### config.mk
export PLATFORM = ihp-sg13g2
export DESIGN_NAME = tx_sample_packer
export DESIGN_NICKNAME = d
export VERILOG_FILES = /design/src/rtl/tx_path_pkg.sv /design/src/rtl/iq_saturate.sv /design/src/rtl/tx_sample_packer.sv
export SDC_FILE = /design/constraint.sdc
export NUM_CORES = 1
export LEC_CHECK = 0
export ABC_AREA = 1
export ABC_CLOCK_PERIOD_IN_PS = 2000
export BUFFER_PORTS_ARGS = -buffer_cell sg13g2_buf_2
export CORE_MARGIN = 24
export CORE_UTILIZATION = 30
export CTS_CLUSTER_SIZE = 4
export DETAILED_ROUTE_END_ITERATION = 10
export MAX_ROUTING_LAYER = Metal4
export SETUP_SLACK_MARGIN = 0.4
export SLEW_MARGIN = 40
export SYNTH_ARGS = -nofsm -noshare
export SYNTH_HDL_FRONTEND = slang
export SYNTH_HIERARCHICAL = 1
export SYNTH_SLANG_ARGS = --single-unit
### constraint.sdc
create_clock -name i_sys_clk -period 2 [get_ports i_sys_clk]
set_clock_uncertainty 0.2 [all_clocks]
set_input_delay 0.4 -clock i_sys_clk [delete_from_list [all_inputs] [get_ports i_sys_clk]]
set_output_delay 0.4 -clock i_sys_clk [all_outputs]
set_load 0.05 [all_outputs]
### src/rtl/tx_path_pkg.sv
// Shared definitions for the LVDS transmit path: sample widths, word layout, FSM states.
package tx_path_pkg;

   localparam int IQ_W         = 13;
   localparam int SAMPLE_BYTES = 4;
   localparam int SAT_MAX      = 4095;
   localparam int SAT_MIN      = -4096;
   localparam int I_LSB        = 16;
   localparam int Q_LSB        = 0;

   typedef enum logic {
      ALIGN    = 1'b0,
      ASSEMBLE = 1'b1
   } state_e;

   // Raw 16-bit sample as assembled from the host byte stream.
   typedef struct packed {
      logic [15:0] i;
      logic [15:0] q;
   } raw_sample_t;

   // Place the two saturated components into their word fields; unused bits stay 0.
   function automatic logic [31:0] pack_word(input logic [IQ_W-1:0] i_val,
                                             input logic [IQ_W-1:0] q_val);
      logic [31:0] w;
      w = '0;
      w[I_LSB +: IQ_W] = i_val;
      w[Q_LSB +: IQ_W] = q_val;
      return w;
   endfunction

endpackage

### src/rtl/iq_saturate.sv
// Combinational 16-bit signed to 13-bit signed saturation with a clip indicator.
module iq_saturate
   import tx_path_pkg::*;
(
   input  logic [15:0]     i_val,
   output logic [IQ_W-1:0] o_val,
   output logic            o_clip
);

   localparam logic signed [15:0] MAX_V = 16'(SAT_MAX);
   localparam logic signed [15:0] MIN_V = 16'(SAT_MIN);

   // Clamp to the 13-bit range; in-range values just drop the redundant sign bits.
   always_comb begin
      o_val  = i_val[IQ_W-1:0];
      o_clip = 1'b0;
      if ($signed(i_val) > MAX_V) begin
         o_val  = MAX_V[IQ_W-1:0];
         o_clip = 1'b1;
      end else if ($signed(i_val) < MIN_V) begin
         o_val  = MIN_V[IQ_W-1:0];
         o_clip = 1'b1;
      end
   end

endmodule

### src/rtl/tx_sample_packer.sv
// Host byte stream -> saturated 32-bit I/Q words for the TX sample FIFO.
// Three stages: byte capture, saturation register, FIFO write stage.
module tx_sample_packer
   import tx_path_pkg::*;
#(
   parameter int DROP_CNT_W = 16
) (
   input  logic                  i_sys_clk,
   input  logic                  i_reset,
   input  logic                  i_enable,
   input  logic [7:0]            i_byte,
   input  logic                  i_byte_valid,
   input  logic                  i_frame_start,
   input  logic                  i_fifo_full,
   output logic                  o_fifo_wr,
   output logic [31:0]           o_fifo_data,
   output logic                  o_sync_err,
   output logic [DROP_CNT_W-1:0] o_drop_count,
   output logic                  o_sat_flag
);

   localparam logic [1:0] LAST_IDX = 2'(SAMPLE_BYTES - 1);

   state_e                state_q, state_d;
   logic [1:0]            byte_idx_q, byte_idx_d;
   logic [2:0][7:0]       bytes_q, bytes_d;
   logic                  s1_vld_q, s1_vld_d;
   raw_sample_t           s1_q, s1_d;
   logic                  s2_vld_q, s2_vld_d;
   logic [31:0]           s2_word_q, s2_word_d;
   logic                  s3_vld_q, s3_vld_d;
   logic [31:0]           s3_word_q, s3_word_d;
   logic                  sync_err_q, sync_err_d;
   logic                  sat_q, sat_d;
   logic [DROP_CNT_W-1:0] drop_q, drop_d;

   logic [IQ_W-1:0]       i_sat, q_sat;
   logic                  i_clip, q_clip;

   iq_saturate u_sat_i (.i_val(s1_q.i), .o_val(i_sat), .o_clip(i_clip));
   iq_saturate u_sat_q (.i_val(s1_q.q), .o_val(q_sat), .o_clip(q_clip));

   // Alignment FSM and byte capture; the Q_hi byte launches a complete sample into stage 1.
   always_comb begin
      state_d    = state_q;
      byte_idx_d = byte_idx_q;
      bytes_d    = bytes_q;
      s1_vld_d   = 1'b0;
      s1_d       = s1_q;
      sync_err_d = 1'b0;
      if (!i_enable) begin
         // Partial bytes are silently abandoned; realignment needs a fresh frame start.
         state_d    = ALIGN;
         byte_idx_d = 2'd0;
      end else if (i_byte_valid) begin
         if (i_frame_start) begin
            sync_err_d = (state_q == ASSEMBLE) && (byte_idx_q != 2'd0);
            bytes_d[0] = i_byte;
            byte_idx_d = 2'd1;
            state_d    = ASSEMBLE;
         end else if (state_q == ASSEMBLE) begin
            if (byte_idx_q == LAST_IDX) begin
               s1_vld_d   = 1'b1;
               s1_d.i     = {bytes_q[1], bytes_q[0]};
               s1_d.q     = {i_byte, bytes_q[2]};
               byte_idx_d = 2'd0;
            end else begin
               case (byte_idx_q)
                  2'd0:    bytes_d[0] = i_byte;
                  2'd1:    bytes_d[1] = i_byte;
                  default: bytes_d[2] = i_byte;
               endcase
               byte_idx_d = byte_idx_q + 2'd1;
            end
         end
      end
   end

   // Saturation and write stages; these drain regardless of i_enable.
   always_comb begin
      s2_vld_d  = s1_vld_q;
      s2_word_d = s1_vld_q ? pack_word(i_sat, q_sat) : s2_word_q;
      s3_vld_d  = s2_vld_q;
      s3_word_d = s2_vld_q ? s2_word_q : s3_word_q;
      sat_d     = i_enable && (sat_q || (s1_vld_q && (i_clip || q_clip)));
      drop_d    = drop_q;
      if (s3_vld_q && i_fifo_full && !(&drop_q))
         drop_d = drop_q + DROP_CNT_W'(1);
   end

   // All state registers, synchronous reset.
   always_ff @(posedge i_sys_clk) begin
      if (i_reset) begin
         state_q    <= ALIGN;
         byte_idx_q <= 2'd0;
         bytes_q    <= '0;
         s1_vld_q   <= 1'b0;
         s1_q       <= '0;
         s2_vld_q   <= 1'b0;
         s2_word_q  <= '0;
         s3_vld_q   <= 1'b0;
         s3_word_q  <= '0;
         sync_err_q <= 1'b0;
         sat_q      <= 1'b0;
         drop_q     <= '0;
      end else begin
         state_q    <= state_d;
         byte_idx_q <= byte_idx_d;
         bytes_q    <= bytes_d;
         s1_vld_q   <= s1_vld_d;
         s1_q       <= s1_d;
         s2_vld_q   <= s2_vld_d;
         s2_word_q  <= s2_word_d;
         s3_vld_q   <= s3_vld_d;
         s3_word_q  <= s3_word_d;
         sync_err_q <= sync_err_d;
         sat_q      <= sat_d;
         drop_q     <= drop_d;
      end
   end

   // The full flag is looked at in the write cycle itself, so the strobe is gated live.
   assign o_fifo_wr    = s3_vld_q && !i_fifo_full;
   assign o_fifo_data  = s3_word_q;
   assign o_sync_err   = sync_err_q;
   assign o_drop_count = drop_q;
   assign o_sat_flag   = sat_q;

endmodule

# Word-level counts from Yosys, hierarchy flattened
# Index checks and enable logic that the tools add are counted.
# op_classes
add_sub_neg,2
n_lt_le_gt_ge,4
eq_ne,3
muxes,16
bitwise,6
n_reduce_logical,25
# ops
operator,count
$mux 13,4
$gt 16x13->1 const B,2
$lt 16x13->1 const B,2
$mux 8,4
$add 16x1->16 const B,1
$reduce_and 16->1,1
$reduce_and 6->1,2
$reduce_and 5->1,2
$logic_and 1x1->1,6
$mux 2,3
$not 1->1,6
$reduce_bool 2->1,3
$mux 1,5
$reduce_or 5->1,1
$reduce_and 2->1,2
$reduce_or 2->1,2
$reduce_or 4->1,1
$add 2x1->2 const B,1
$eq 2x1->1 const B,1
$eq 2x2->1 const B,1
$logic_not 1->1,2
$logic_not 2->1,1
$logic_or 1x1->1,2
$ne 2x2->1 const B,1
# totals
reg_bits,132
input_bits,14
wordCells,71

# Longest topological paths before layout
# Gate-level depths: netlist of the first run.
# logic_depth
ltp_word,7
depth_mapped,11
mapped_depth_nobuf,11

# Modules after synthesis
# The synthesis of the first run kept the hierarchy.
# modules_own_cells
mod,instances,cells_per_inst,area_per_inst_um2,seq_area_each_um2
tx_sample_packer,1,620,10487.2,6466.5
iq_saturate,2,33,361.1,0.0

# Least setup slack after synthesis of the first run
# Ideal clock, no wire load.
# synth_timing
kind,reg2reg
startpoint,"register drop_q[1], in the netlist o_drop_count[1]"
endpoint,"register drop_q[13], in the netlist o_drop_count[13]"
setup_time_ns,0.120
arrival_time_ns,1.348
setup_slack_ns,0.332
path_stages_with_launch,11
path_buffers,2
path_cell_list,dfrbpq_1 nand3_1 nor3_2 nand4_1 nor3_2 nand4_1 buf_8 buf_8 nand3_1 nand2_1 nor2_1
# synth_via
elab_chain_cells,3
word_cells_on_any_way,4
# synth_rtl
item,line_no,text
start: declaration,tx_sample_packer.sv:35,"logic [DROP_CNT_W-1:0] drop_q, drop_d;"
start signal: assignment,tx_sample_packer.sv:118,drop_q <= drop_d;
branches (longest 3 deep; another with $add 16x1->16),n/a,
# Parallel ways; which one is timed is not known.
# A chain may end at the register's enable or synchronous reset.

# Worst setup path in the final report of the first run
# layout_timing
startpoint,"register drop_q[0], in the netlist o_drop_count[0]"
endpoint,"register drop_q[8], in the netlist o_drop_count[8]"
# Same word-level chain as after synthesis.

==> out/results.ini, run 1 <==
[yosys]
syn_avg_cell_area_um2 = 16.3
synth_area_mm2 = 0.0112
synth_top_area_share_pct = 57.7
yosysUniqueCellTypes = 25
yosysSeqAreaShare_pct = 57.7
synth_area_leader_cell = dfrbpq_1
ys_warn_count = 5
netlist_top_cells_area = dfrbpq_1, a21oi_1, o21ai_1
ys_seq_elements = 132
syn_inst = 686

[critical_path]
cp.arrival_ns = 1.58
critPathLaunchType = flip-flop
cp.buffers_inverters = 2
cp_max_fo = 5
endpoint_kind = flip-flop
critPathKind = reg2reg
critPathTopFamily = simple AND/OR/NAND/NOR gates
slowest_delay_ns = 0.20
rrSetupSlack_ns = 0.46
cp_cell_sequence = nand3_1 -> nor3_2 -> nand4_1 -> nor3_2 -> nand4_1 -> buf_1 -> buf_2 -> nand2_1 -> nand2_1 -> a21oi_2
cp_data_required_time_ns = 2.04
slowest_stage = dfrbpq_2

[timing]
timing.final.crit_share_pct = 77.1
setup_viol = 0
finalHoldViolations = 0
relSlewSlack_pct = 84.7
rsz0062_at_grt = true
period_minus_slack_ns = 1.54
setup-tns-final_ns = 0
fmax_mhz = 649
final_max_slew_viol_count = 0
fanout_violations = 1
worst_pin_slew_ns = 0.385

[placed_design]
placed_cells = 892
hpwlAfterDp_um = 14600
routabilityCongestion = 0.595
port-buffer-count = 58

[cells_and_area]
multiInputGateArea_mm2 = 0.00364
fin_nets = 971
regArea_mm2 = 0.00648
area_growth_pct = 28.6
fin_cells = 960
layout_commonest_cell = tiehi
antenna_cells = 0
fillers = 2308
drive_gt1_share_pct = 19.4
layout_common_cells = tiehi, dfrbpq_1, a21oi_1, o21ai_1, inv_1

[job]
cap_viol_max_count = 0

[detailed_routing]
drt_first_pass_iters = 4
wl_per_cell_um = 20.1
wl_metal3_um = 8970
drc = 0
wl_metal2_um = 10200
drtIter0Drc = 151
routed_wl_um = 19300
ant_nets = 0
num_vias = 4818
wl_metal4_um = 129
via_per_inst = 5.02

[clock_network]
cts-root-buf = buf_8
insertion_delay_ns = 0.37
max-clock-path-buffers = 3
numClockSinks = 132
cts.clk_slew.worst_paths_ns = 0.02
cts_tree = built
cts_max_level = 5
cts_buffers = 49

[floorplanning]
coreArea_mm2 = 0.0365
rows = 50
pin_count = 65
die_area_mm2 = 0.0582
die_y_um = 241
start_util_pct = 30.7
die_w_um = 241
nWellTaps = 0

[global_routing]
grt_max_degree = 17
grt_pass1_wl_um = 30800
grt_use_total_pct = 6.26
grt_pass1_vias = 5110
grt-ovfl-total = 0
antenna_found_initial = 0

[outcome]
status = finished, violations left
violations = max-fanout violations

[hold_path]
hold_path.class = in2reg

[power_and_ir_drop]
p_leak_nw = 1460
peakVddDrop_v = 0.00896
power_density_mw_per_mm2 = 489

==> flip-flops by register name, summed over array words and instances, names as in the netlist <==
signal	flops
byte_idx_q	2
state_q	1
o_fifo_data	26
s2_vld_q	1
s1_q	32
o_sync_err	1
bytes_q	24
s3_vld_q	1
s1_vld_q	1
s2_word_q	26
o_drop_count	16
o_sat_flag	1
==> path summary, 6_finish.rpt <==
path	cells after the start	from	end
setup / recovery	10	o_drop_count[0]	o_drop_count[8]
hold / removal	2	i_reset	s3_vld_q
setup reg to reg	10	o_drop_count[0]	o_drop_count[8]
hold reg to reg	2	s1_q[1]	s1_q[1]
==> kinds of logic (layout without fill, tap and decap cells) <==
family | count (synthesis) | after routing | synth area share, %
AO/OA/AOI/OAI | 235 | 235 | 19.0
XOR/XNOR | 4 | 4 | 0.518
buffers and inverters | 161 | 299 | 9.92
flip-flops | 132 | 132 | 57.7
other | 2 | 138 | 0.129
AND/OR/NAND/NOR | 152 | 152 | 12.7
==> worst reg2reg max path, delay by kind of cell, from the launching register on <==
| kind | cells | stage delay (ns) |
|---|---|---|
| AND/OR/NAND/NOR | 7 | 0.75 |
| buffers and inverters | 2 | 0.21 |
| flip-flops | 1 | 0.20 |
| AO/OA/AOI/OAI | 1 | 0.06 |
==> metrics by stage <==
stage	total power [W]	setup slack, ns	instance area [um2]	util, %	hold WS (ns)
detailed placement	0.00375	0.262	12700	34.9	0.0806
global route	0.00726	0.321	14400	39.5	0.00419
floorplan	0.00372	0.404	12200	-	0.0588
CTS	0.00711	0.409	14300	39.2	0.0151
finish	0.00705	0.459	14400	39.5	0.0262
global placement	0.00375	0.312	12700	34.9	0.0775
==> cell usage after synthesis, drive strengths merged <==
master / number
a21oi: 122
buf: 53
dfrbpq: 132
inv: 108
nand2: 83
nand2b: 7
nand3: 17
nand3b: 1
nand4: 4
nor2: 20
nor2b: 7
nor3: 12
nor4: 1
o21ai: 113
tiehi: 1
tielo: 1
xnor2: 3
xor2: 1
==> per-layer routing <==
layer / part of all wire [%] / global-route usage, %
Metal2: 53 / 10.6
Metal3: 46 / 7.73
Metal4: 0.67 / 0
Metal5: 0 / -
==> report_power, final <==
| part | switching (W) | total [W] | internal (W) |
|---|---|---|---|
| Clock | 0.000942 | 0.00332 | 0.00238 |
| Sequential | 0.00000480 | 0.00360 | 0.00359 |
| Combinational | 0.000103 | 0.000134 | 0.0000311 |
| Total | 0.00105 | 0.00705 | 0.00600 |
==> cell type report <==
| type | count | area share (%) |
|---|---|---|
| clock buffers | 50 | 10.5 |
| inverters | 108 | 4.14 |
| multi-input cells | 391 | 25.2 |
| tie cells | 138 | 6.95 |
| flip-flops and latches | 132 | 44.9 |
| clock inverters | 4 | 0.151 |
| repair buffers | 137 | 8.08 |
==> what timing repair did <==
item                                    CTS  global route
endpoints found under the hold margin     0             1
resized for setup                         0             8
hold buffers                              0             2
endpoints found under the setup margin   15            28
gates cloned                              0             0
pin swaps                                 2             5
setup buffers                             6             6
No activity file was read; power rests on OpenSTA's default activity.
==> inputs of run 2 (changes only) <==
--- a/config.mk
+++ b/config.mk
@@ -6,7 +6,7 @@
 export NUM_CORES = 1
 export LEC_CHECK = 0
 export ABC_AREA = 1
-export ABC_CLOCK_PERIOD_IN_PS = 2000
+export ABC_CLOCK_PERIOD_IN_PS = 1200
 export BUFFER_PORTS_ARGS = -buffer_cell sg13g2_buf_2
 export CORE_MARGIN = 24
 export CORE_UTILIZATION = 30
==> constraint.sdc (replaced) <==
create_clock -name i_sys_clk -period 1.2 [get_ports i_sys_clk]
set_clock_uncertainty 0.2 [all_clocks]
set_input_delay 0.24 -clock i_sys_clk [delete_from_list [all_inputs] [get_ports i_sys_clk]]
set_output_delay 0.24 -clock i_sys_clk [all_outputs]
set_load 0.05 [all_outputs]
==> out/results.ini, run 2 (synthesis results as in run 1) <==
[clock_network]
cts-root-buf = buf_8  ; unchanged
cts.clk_slew.worst_paths_ns = 0.03  ; was 0.02 ns
cts_tree = built  ; unchanged
max-clock-path-buffers = 3  ; unchanged
insertion_delay_ns = 0.37  ; about the same
cts_max_level = 5  ; unchanged
numClockSinks = 132  ; unchanged
cts_buffers = 49  ; unchanged

[detailed_routing]
num_vias = 5568  ; was 4818
via_per_inst = 4.91  ; was 5.02
drc = 0  ; unchanged
wl_metal2_um = 13600  ; was 10200 um
drt_first_pass_iters = 4  ; unchanged
drtIter0Drc = 275  ; was 151
ant_nets = 0  ; unchanged
wl_metal4_um = 401  ; was 129 um
wl_per_cell_um = 20.9  ; was 20.1 um
wl_metal3_um = 9640  ; was 8970 um
routed_wl_um = 23700  ; was 19300 um

[timing]
worst_pin_slew_ns = 0.243  ; was 0.385 ns
relSlewSlack_pct = 90.3  ; was 84.7%
fanout_violations = 1  ; unchanged
setup_ws_ns = -0.335  ; was 0.459 ns
period_minus_slack_ns = 1.54  ; about the same
finalHoldViolations = 38  ; was 0
fin_hold_ws_ns = -0.0878  ; was 0.0262 ns
timing.final.crit_share_pct = 128  ; was 77.1%
setup_viol = 26  ; was 0
rsz0062_at_grt = true  ; unchanged
final_max_slew_viol_count = 0  ; unchanged
fmax_mhz = 651  ; was 649 MHz

[global_routing]
grt_max_degree = 17  ; unchanged
grt-ovfl-total = 0  ; unchanged
grt_pass1_wl_um = 37100  ; was 30800 um
top_usage_layer = Metal2  ; unchanged
grt_use_metal4_pct = 0.0299  ; was 0%
grtUsagemetal2_pct = 14.1  ; was 10.6%
antenna_found_initial = 0  ; unchanged
grt_use_total_pct = 7.50  ; was 6.26%
metal3_usage_pct = 8.21  ; was 7.73%
grt_pass1_vias = 5854  ; was 5110

[outcome]
violations = negative hold slack, max-fanout violations, negative setup slack  ; was max-fanout violations
status = finished, violations left  ; unchanged

[cells_and_area]
drive_gt1_share_pct = 35.8  ; was 19.4%
fillers = 1966  ; was 2308
antenna_cells = 0  ; unchanged
fin_nets = 1143  ; was 971
multiInputGateArea_mm2 = 0.00397  ; was 0.00364 mm2
largest_reg_flops = 32  ; unchanged
layout_common_cells = buf_1, tiehi, o21ai_1, buf_8, inv_1  ; was tiehi, dfrbpq_1, a21oi_1, o21ai_1, inv_1
largest-register = s1_q  ; unchanged
area_growth_pct = 66.1  ; was 28.6%
stdcell_area_mm2 = 0.0186  ; was 0.0144 mm2
regArea_mm2 = 0.00656  ; was 0.00648 mm2
layout_commonest_cell = buf_1  ; was tiehi
final_util_pct = 51.0  ; was 39.5%

[floorplanning]
start_util_pct = 30.7  ; unchanged
die_y_um = 241  ; unchanged
pin_count = 65  ; unchanged
nWellTaps = 0  ; unchanged
coreArea_mm2 = 0.0365  ; unchanged
die_w_um = 241  ; unchanged
rows = 50  ; unchanged
die_area_mm2 = 0.0582  ; unchanged

[power_and_ir_drop]
intPower_w = 0.0101  ; was 0.00600 W
switching_share_pct = 15.4  ; was 14.9%
net-switching-power_w = 0.00183  ; was 0.00105 W
clkPwrFrac_pct = 47.0  ; was 47.1%
p_comb_share_pct = 2.5  ; was 1.9%
p_leak_nw = 1310  ; was 1460 nW
power_density_mw_per_mm2 = 639  ; was 489 mW/mm2
peakVddDrop_v = 0.0250  ; was 0.00896 V
seqPwrFrac_pct = 50.4  ; was 51.0%
finalPower_w = 0.0119  ; was 0.00705 W

[critical_path]
worstReg2RegEnd = o_drop_count[9]  ; was o_drop_count[8]
cp_data_required_time_ns = 1.24  ; was 2.04 ns
endpoint_kind = flip-flop  ; unchanged
rrSetupSlack_ns = -0.34  ; was 0.46 ns
cp_cell_sequence = buf_2 -> inv_2 -> nor3_2 -> nand4_1 -> buf_2 -> nor2_2 -> nand2_2 -> nor2_2 -> buf_1 -> buf_1 -> nand3_1 -> nand2_1 -> nor2_1  ; was nand3_1 -> nor3_2 -> nand4_1 -> nor3_2 -> nand4_1 -> buf_1 -> buf_2 -> nand2_1 -> nand2_1 -> a21oi_2
cp-startpoint = o_drop_count[2]  ; was o_drop_count[0]
slowest_stage = dfrbpq_2  ; unchanged
slowest_delay_ns = 0.18  ; was 0.20 ns
cp_max_fo = 4  ; was 5
critPathLaunchType = flip-flop  ; unchanged
r2r_cells = 13  ; was 10
cp.arrival_ns = 1.58  ; about the same
crit_end = o_drop_count[9]  ; was o_drop_count[8]
r2r_start = o_drop_count[2]  ; was o_drop_count[0]
critPathKind = reg2reg  ; unchanged

[placed_design]
dp_slack_ns = -0.321  ; was 0.262 ns
port-buffer-count = 58  ; unchanged
hpwlAfterDp_um = 15300  ; was 14600 um
placed_area_mm2 = 0.0138  ; was 0.0127 mm2
routabilityCongestion = 0.604  ; was 0.595

[hold_path]
hold_path.class = in2reg  ; unchanged

[job]
cap_viol_max_count = 0  ; unchanged

[run 2: final cells by class]
type | instances | area share, %
clock buffers | 51 | 8.16
clock inverters | 4 | 0.117
inverters | 108 | 3.45
multi-input cells | 391 | 21.3
flip-flops and latches | 132 | 35.3
tie cells | 138 | 5.38
repair buffers | 309 | 26.3
[run 2: critical path, delay by kind of cell, from the launching register on]
family,cells,cell delay (ns)
AND/OR/NAND/NOR,8,0.62
buffers and inverters,5,0.40
flip-flops,1,0.18
[run 2: through the flow]
step,cells,setup TNS (ns)
6_report,1133,-4.87
5_1_grt,1133,-8.58
4_1_cts,1104,-4.58
3_5_place_dp,962,-8.46
3_3_place_gp,962,-7.36
2_1_floorplan,822,-5.02
[run 2: repair_timing]
item                                    4_1_cts  5_1_grt
gates resized for setup                     287       33
endpoints found under the setup margin      173      175
endpoints found under the hold margin        41       35
pin swaps                                    55       20
setup buffers                                87       29
[run 2: worst min path at each step]
stage                           start          end  slack (ns)  cells after the start
after global routing        i_byte[4]     s1_q[12]        -0.1                      3
after global placement     bytes_q[2]   bytes_q[2]        0.08                      2
after floorplan               s1_q[0]      s1_q[0]        0.07                      2
after detailed placement  bytes_q[21]  bytes_q[21]        0.08                      2
after CTS                   i_byte[4]     s1_q[12]        -0.1                      3
final                       i_byte[4]     s1_q[12]       -0.09                      3
[run 2: power groups by stage]
stage / Clock [W] / Sequential [W] / Combinational, W
6_report: 0.00560 / 0.00600 / 0.000300
2_1_floorplan: 0 / 0.00604 / 0.000216
5_1_grt: 0.00587 / 0.00600 / 0.000335
3_3_place_gp: 0 / 0.00604 / 0.000249
3_5_place_dp: 0 / 0.00605 / 0.000250
4_1_cts: 0.00564 / 0.00600 / 0.000280
[run 2: metal layers]
layer / up-vias / part of all wire (%)
Metal3: 75 / 41
Metal1: 3108 / -
Metal5: - / 0
Metal2: 2385 / 58
Metal4: 0 / 1.7
==> inputs of run 3 (changes only) <==
--- a/config.mk
+++ b/config.mk
@@ -6,12 +6,13 @@
 export NUM_CORES = 1
 export LEC_CHECK = 0
 export ABC_AREA = 1
-export ABC_CLOCK_PERIOD_IN_PS = 1200
+export ABC_CLOCK_PERIOD_IN_PS = 1800
 export BUFFER_PORTS_ARGS = -buffer_cell sg13g2_buf_2
 export CORE_MARGIN = 24
 export CORE_UTILIZATION = 30
 export CTS_CLUSTER_SIZE = 4
 export DETAILED_ROUTE_END_ITERATION = 10
+export GPL_ROUTABILITY_DRIVEN = 0
 export MAX_ROUTING_LAYER = Metal4
 export SETUP_SLACK_MARGIN = 0.4
 export SLEW_MARGIN = 40
==> constraint.sdc (replaced) <==
create_clock -name i_sys_clk -period 1.8 [get_ports i_sys_clk]
set_clock_uncertainty 0.2 [all_clocks]
set_input_delay 0.36 -clock i_sys_clk [delete_from_list [all_inputs] [get_ports i_sys_clk]]
set_output_delay 0.36 -clock i_sys_clk [all_outputs]
set_load 0.05 [all_outputs]
==> out/results.ini, run 3 (synthesis results as in run 1) <==
[outcome]
status = finished, violations left  ; unchanged
violations = max-fanout violations  ; was negative hold slack, max-fanout violations, negative setup slack

[cells_and_area]
largest_reg_flops = 32  ; unchanged
layout_common_cells = tiehi, dfrbpq_1, a21oi_1, o21ai_1, inv_1  ; was buf_1, tiehi, o21ai_1, buf_8, inv_1
largest-register = s1_q  ; unchanged
regArea_mm2 = 0.00648  ; was 0.00656 mm2
layout_commonest_cell = tiehi  ; was buf_1
drive_gt1_share_pct = 22.2  ; was 35.8%
antenna_cells = 0  ; unchanged
multiInputGateArea_mm2 = 0.00372  ; was 0.00397 mm2
fillers = 2287  ; was 1966
stdcell_area_mm2 = 0.0148  ; was 0.0186 mm2
fin_nets = 995  ; was 1143
area_growth_pct = 31.9  ; was 66.1%

[detailed_routing]
ant_nets = 0  ; unchanged
drtIter0Drc = 188  ; was 275
drc = 0  ; unchanged
num_vias = 4922  ; was 5568
routed_wl_um = 19900  ; was 23700 um
via_per_inst = 5.01  ; was 4.91
wl_per_cell_um = 20.2  ; was 20.9 um
drt_first_pass_iters = 4  ; unchanged

[clock_network]
insertion_delay_ns = 0.37  ; about the same
cts-root-buf = buf_8  ; unchanged
cts.clk_slew.worst_paths_ns = 0.03  ; about the same
numClockSinks = 132  ; unchanged
cts_buffers = 49  ; unchanged
cts_tree = built  ; unchanged
max-clock-path-buffers = 3  ; unchanged
cts_max_level = 5  ; unchanged

[global_routing]
grt_pass1_vias = 5200  ; was 5854
grt_use_total_pct = 6.37  ; was 7.50%
grt-ovfl-total = 0  ; unchanged
antenna_found_initial = 0  ; unchanged
grt_max_degree = 17  ; unchanged
grt_pass1_wl_um = 31400  ; was 37100 um

[critical_path]
cp.arrival_ns = 1.64  ; was 1.58 ns
cp_max_fo = 4  ; unchanged
critPathKind = reg2reg  ; unchanged
slowest_delay_ns = 0.20  ; was 0.18 ns
cp.buffers_inverters = 2  ; was 5
cp_data_required_time_ns = 1.84  ; was 1.24 ns
endpoint_kind = flip-flop  ; unchanged
critPathLaunchType = flip-flop  ; unchanged
cp_cell_sequence = nand3_1 -> nor3_2 -> nand4_1 -> nor3_2 -> nand4_1 -> buf_2 -> buf_8 -> nand3_1 -> nand2_1 -> nor2_1  ; was buf_2 -> inv_2 -> nor3_2 -> nand4_1 -> buf_2 -> nor2_2 -> nand2_2 -> nor2_2 -> buf_1 -> buf_1 -> nand3_1 -> nand2_1 -> nor2_1
slowest_stage = dfrbpq_2  ; unchanged
critPathTopFamily = simple AND/OR/NAND/NOR gates  ; unchanged

[floorplanning]
die_w_um = 241  ; unchanged
start_util_pct = 30.7  ; unchanged
die_area_mm2 = 0.0582  ; unchanged
pin_count = 65  ; unchanged
nWellTaps = 0  ; unchanged
coreArea_mm2 = 0.0365  ; unchanged
rows = 50  ; unchanged
die_y_um = 241  ; unchanged

[job]
cap_viol_max_count = 0  ; unchanged

[hold_path]
hold_path.class = in2reg  ; unchanged

[timing]
period_minus_slack_ns = 1.60  ; was 1.54 ns
relSlewSlack_pct = 88.7  ; was 90.3%
timing.final.crit_share_pct = 89.0  ; was 128%
worst_pin_slew_ns = 0.283  ; was 0.243 ns
final_max_slew_viol_count = 0  ; unchanged
rsz0062_at_grt = true  ; unchanged
fanout_violations = 1  ; unchanged
setup_viol = 0  ; was 26
fmax_mhz = 624  ; was 651 MHz
finalHoldViolations = 0  ; was 38
setup-tns-final_ns = 0  ; was -4.87 ns

[power_and_ir_drop]
p_leak_nw = 1440  ; was 1310 nW
power_density_mw_per_mm2 = 531  ; was 639 mW/mm2
peakVddDrop_v = 0.00628  ; was 0.0250 V

[placed_design]
placed_area_mm2 = 0.0128  ; was 0.0138 mm2
port-buffer-count = 58  ; unchanged
hpwlAfterDp_um = 14600  ; was 15300 um

-- run 3: changes by cell type in the layout (fill, tap and decap cells not counted), moves of 36 or more --
cell      previous run  this run
a21oi_1             83       119
a21oi_2             39         3
buf_1              144        72
buf_8              112        37
dfrbpq_1            79       124
dfrbpq_2            53         8
-- run 3: what timing repair did --
action                     CTS  global route
setup endpoints to repair   19            27
hold endpoints to repair     5             1
setup buffers               19             8
gates resized for setup      9            29
hold buffers                 5             1
pin swaps                    8            17
-- run 3: path summary, 6_finish.rpt --
| path | to | start | slack [ns] | cells after the start |
|---|---|---|---|---|
| max | o_drop_count[1] | o_drop_count[0] | 0.20 | 10 |
| min reg2reg | bytes_q[1] | bytes_q[1] | 0.09 | 2 |
| max reg2reg | o_drop_count[1] | o_drop_count[0] | 0.20 | 10 |
| min | bytes_q[12] | i_byte[4] | 0.04 | 3 |
-- run 3: final cells by class --
type,instances,share of cell area (%)
clock inverters,4,0.147
clock buffers,49,10.2
repair buffers,161,9.90
flip-flops and latches,132,43.8
tie cells,138,6.77
multi-input cells,391,25.1
inverters,108,4.04
-- run 3: metal layers --
layer   vias up  GRT usage (%)  wire (um)
Metal1     2783              -          -
Metal2     2086           11.0      10600
Metal3       53           7.76       9020
Metal4        0              0        245
Metal5        -              -          0
-- run 3: worst min-delay path: stages --
cell and delay (ns):
buf_2 0.08, o21ai_1 0.09, a21oi_1 0.03
-- run 3: where the power goes --
part | switching [W] | total (W) | internal [W]
Combinational | 0.000113 | 0.000152 | 0.0000384
Clock | 0.00107 | 0.00370 | 0.00264
Sequential | 0.00000512 | 0.00400 | 0.00399
Total | 0.00119 | 0.00785 | 0.00667
-- run 3: per-stage QoR --
step           power, W  hold WS, ns  std cells  util, %  setup WS (ns)
3_3_place_gp    0.00417       0.0770        897     35.0          0.156
5_1_grt         0.00809       0.0171        983     40.5         0.0919
6_report        0.00785       0.0365        983     40.5          0.197
2_1_floorplan   0.00413       0.0588        822        -          0.248
3_5_place_dp    0.00417       0.0804        897     35.0         0.0992
4_1_cts         0.00790      0.00470        974     39.9          0.250
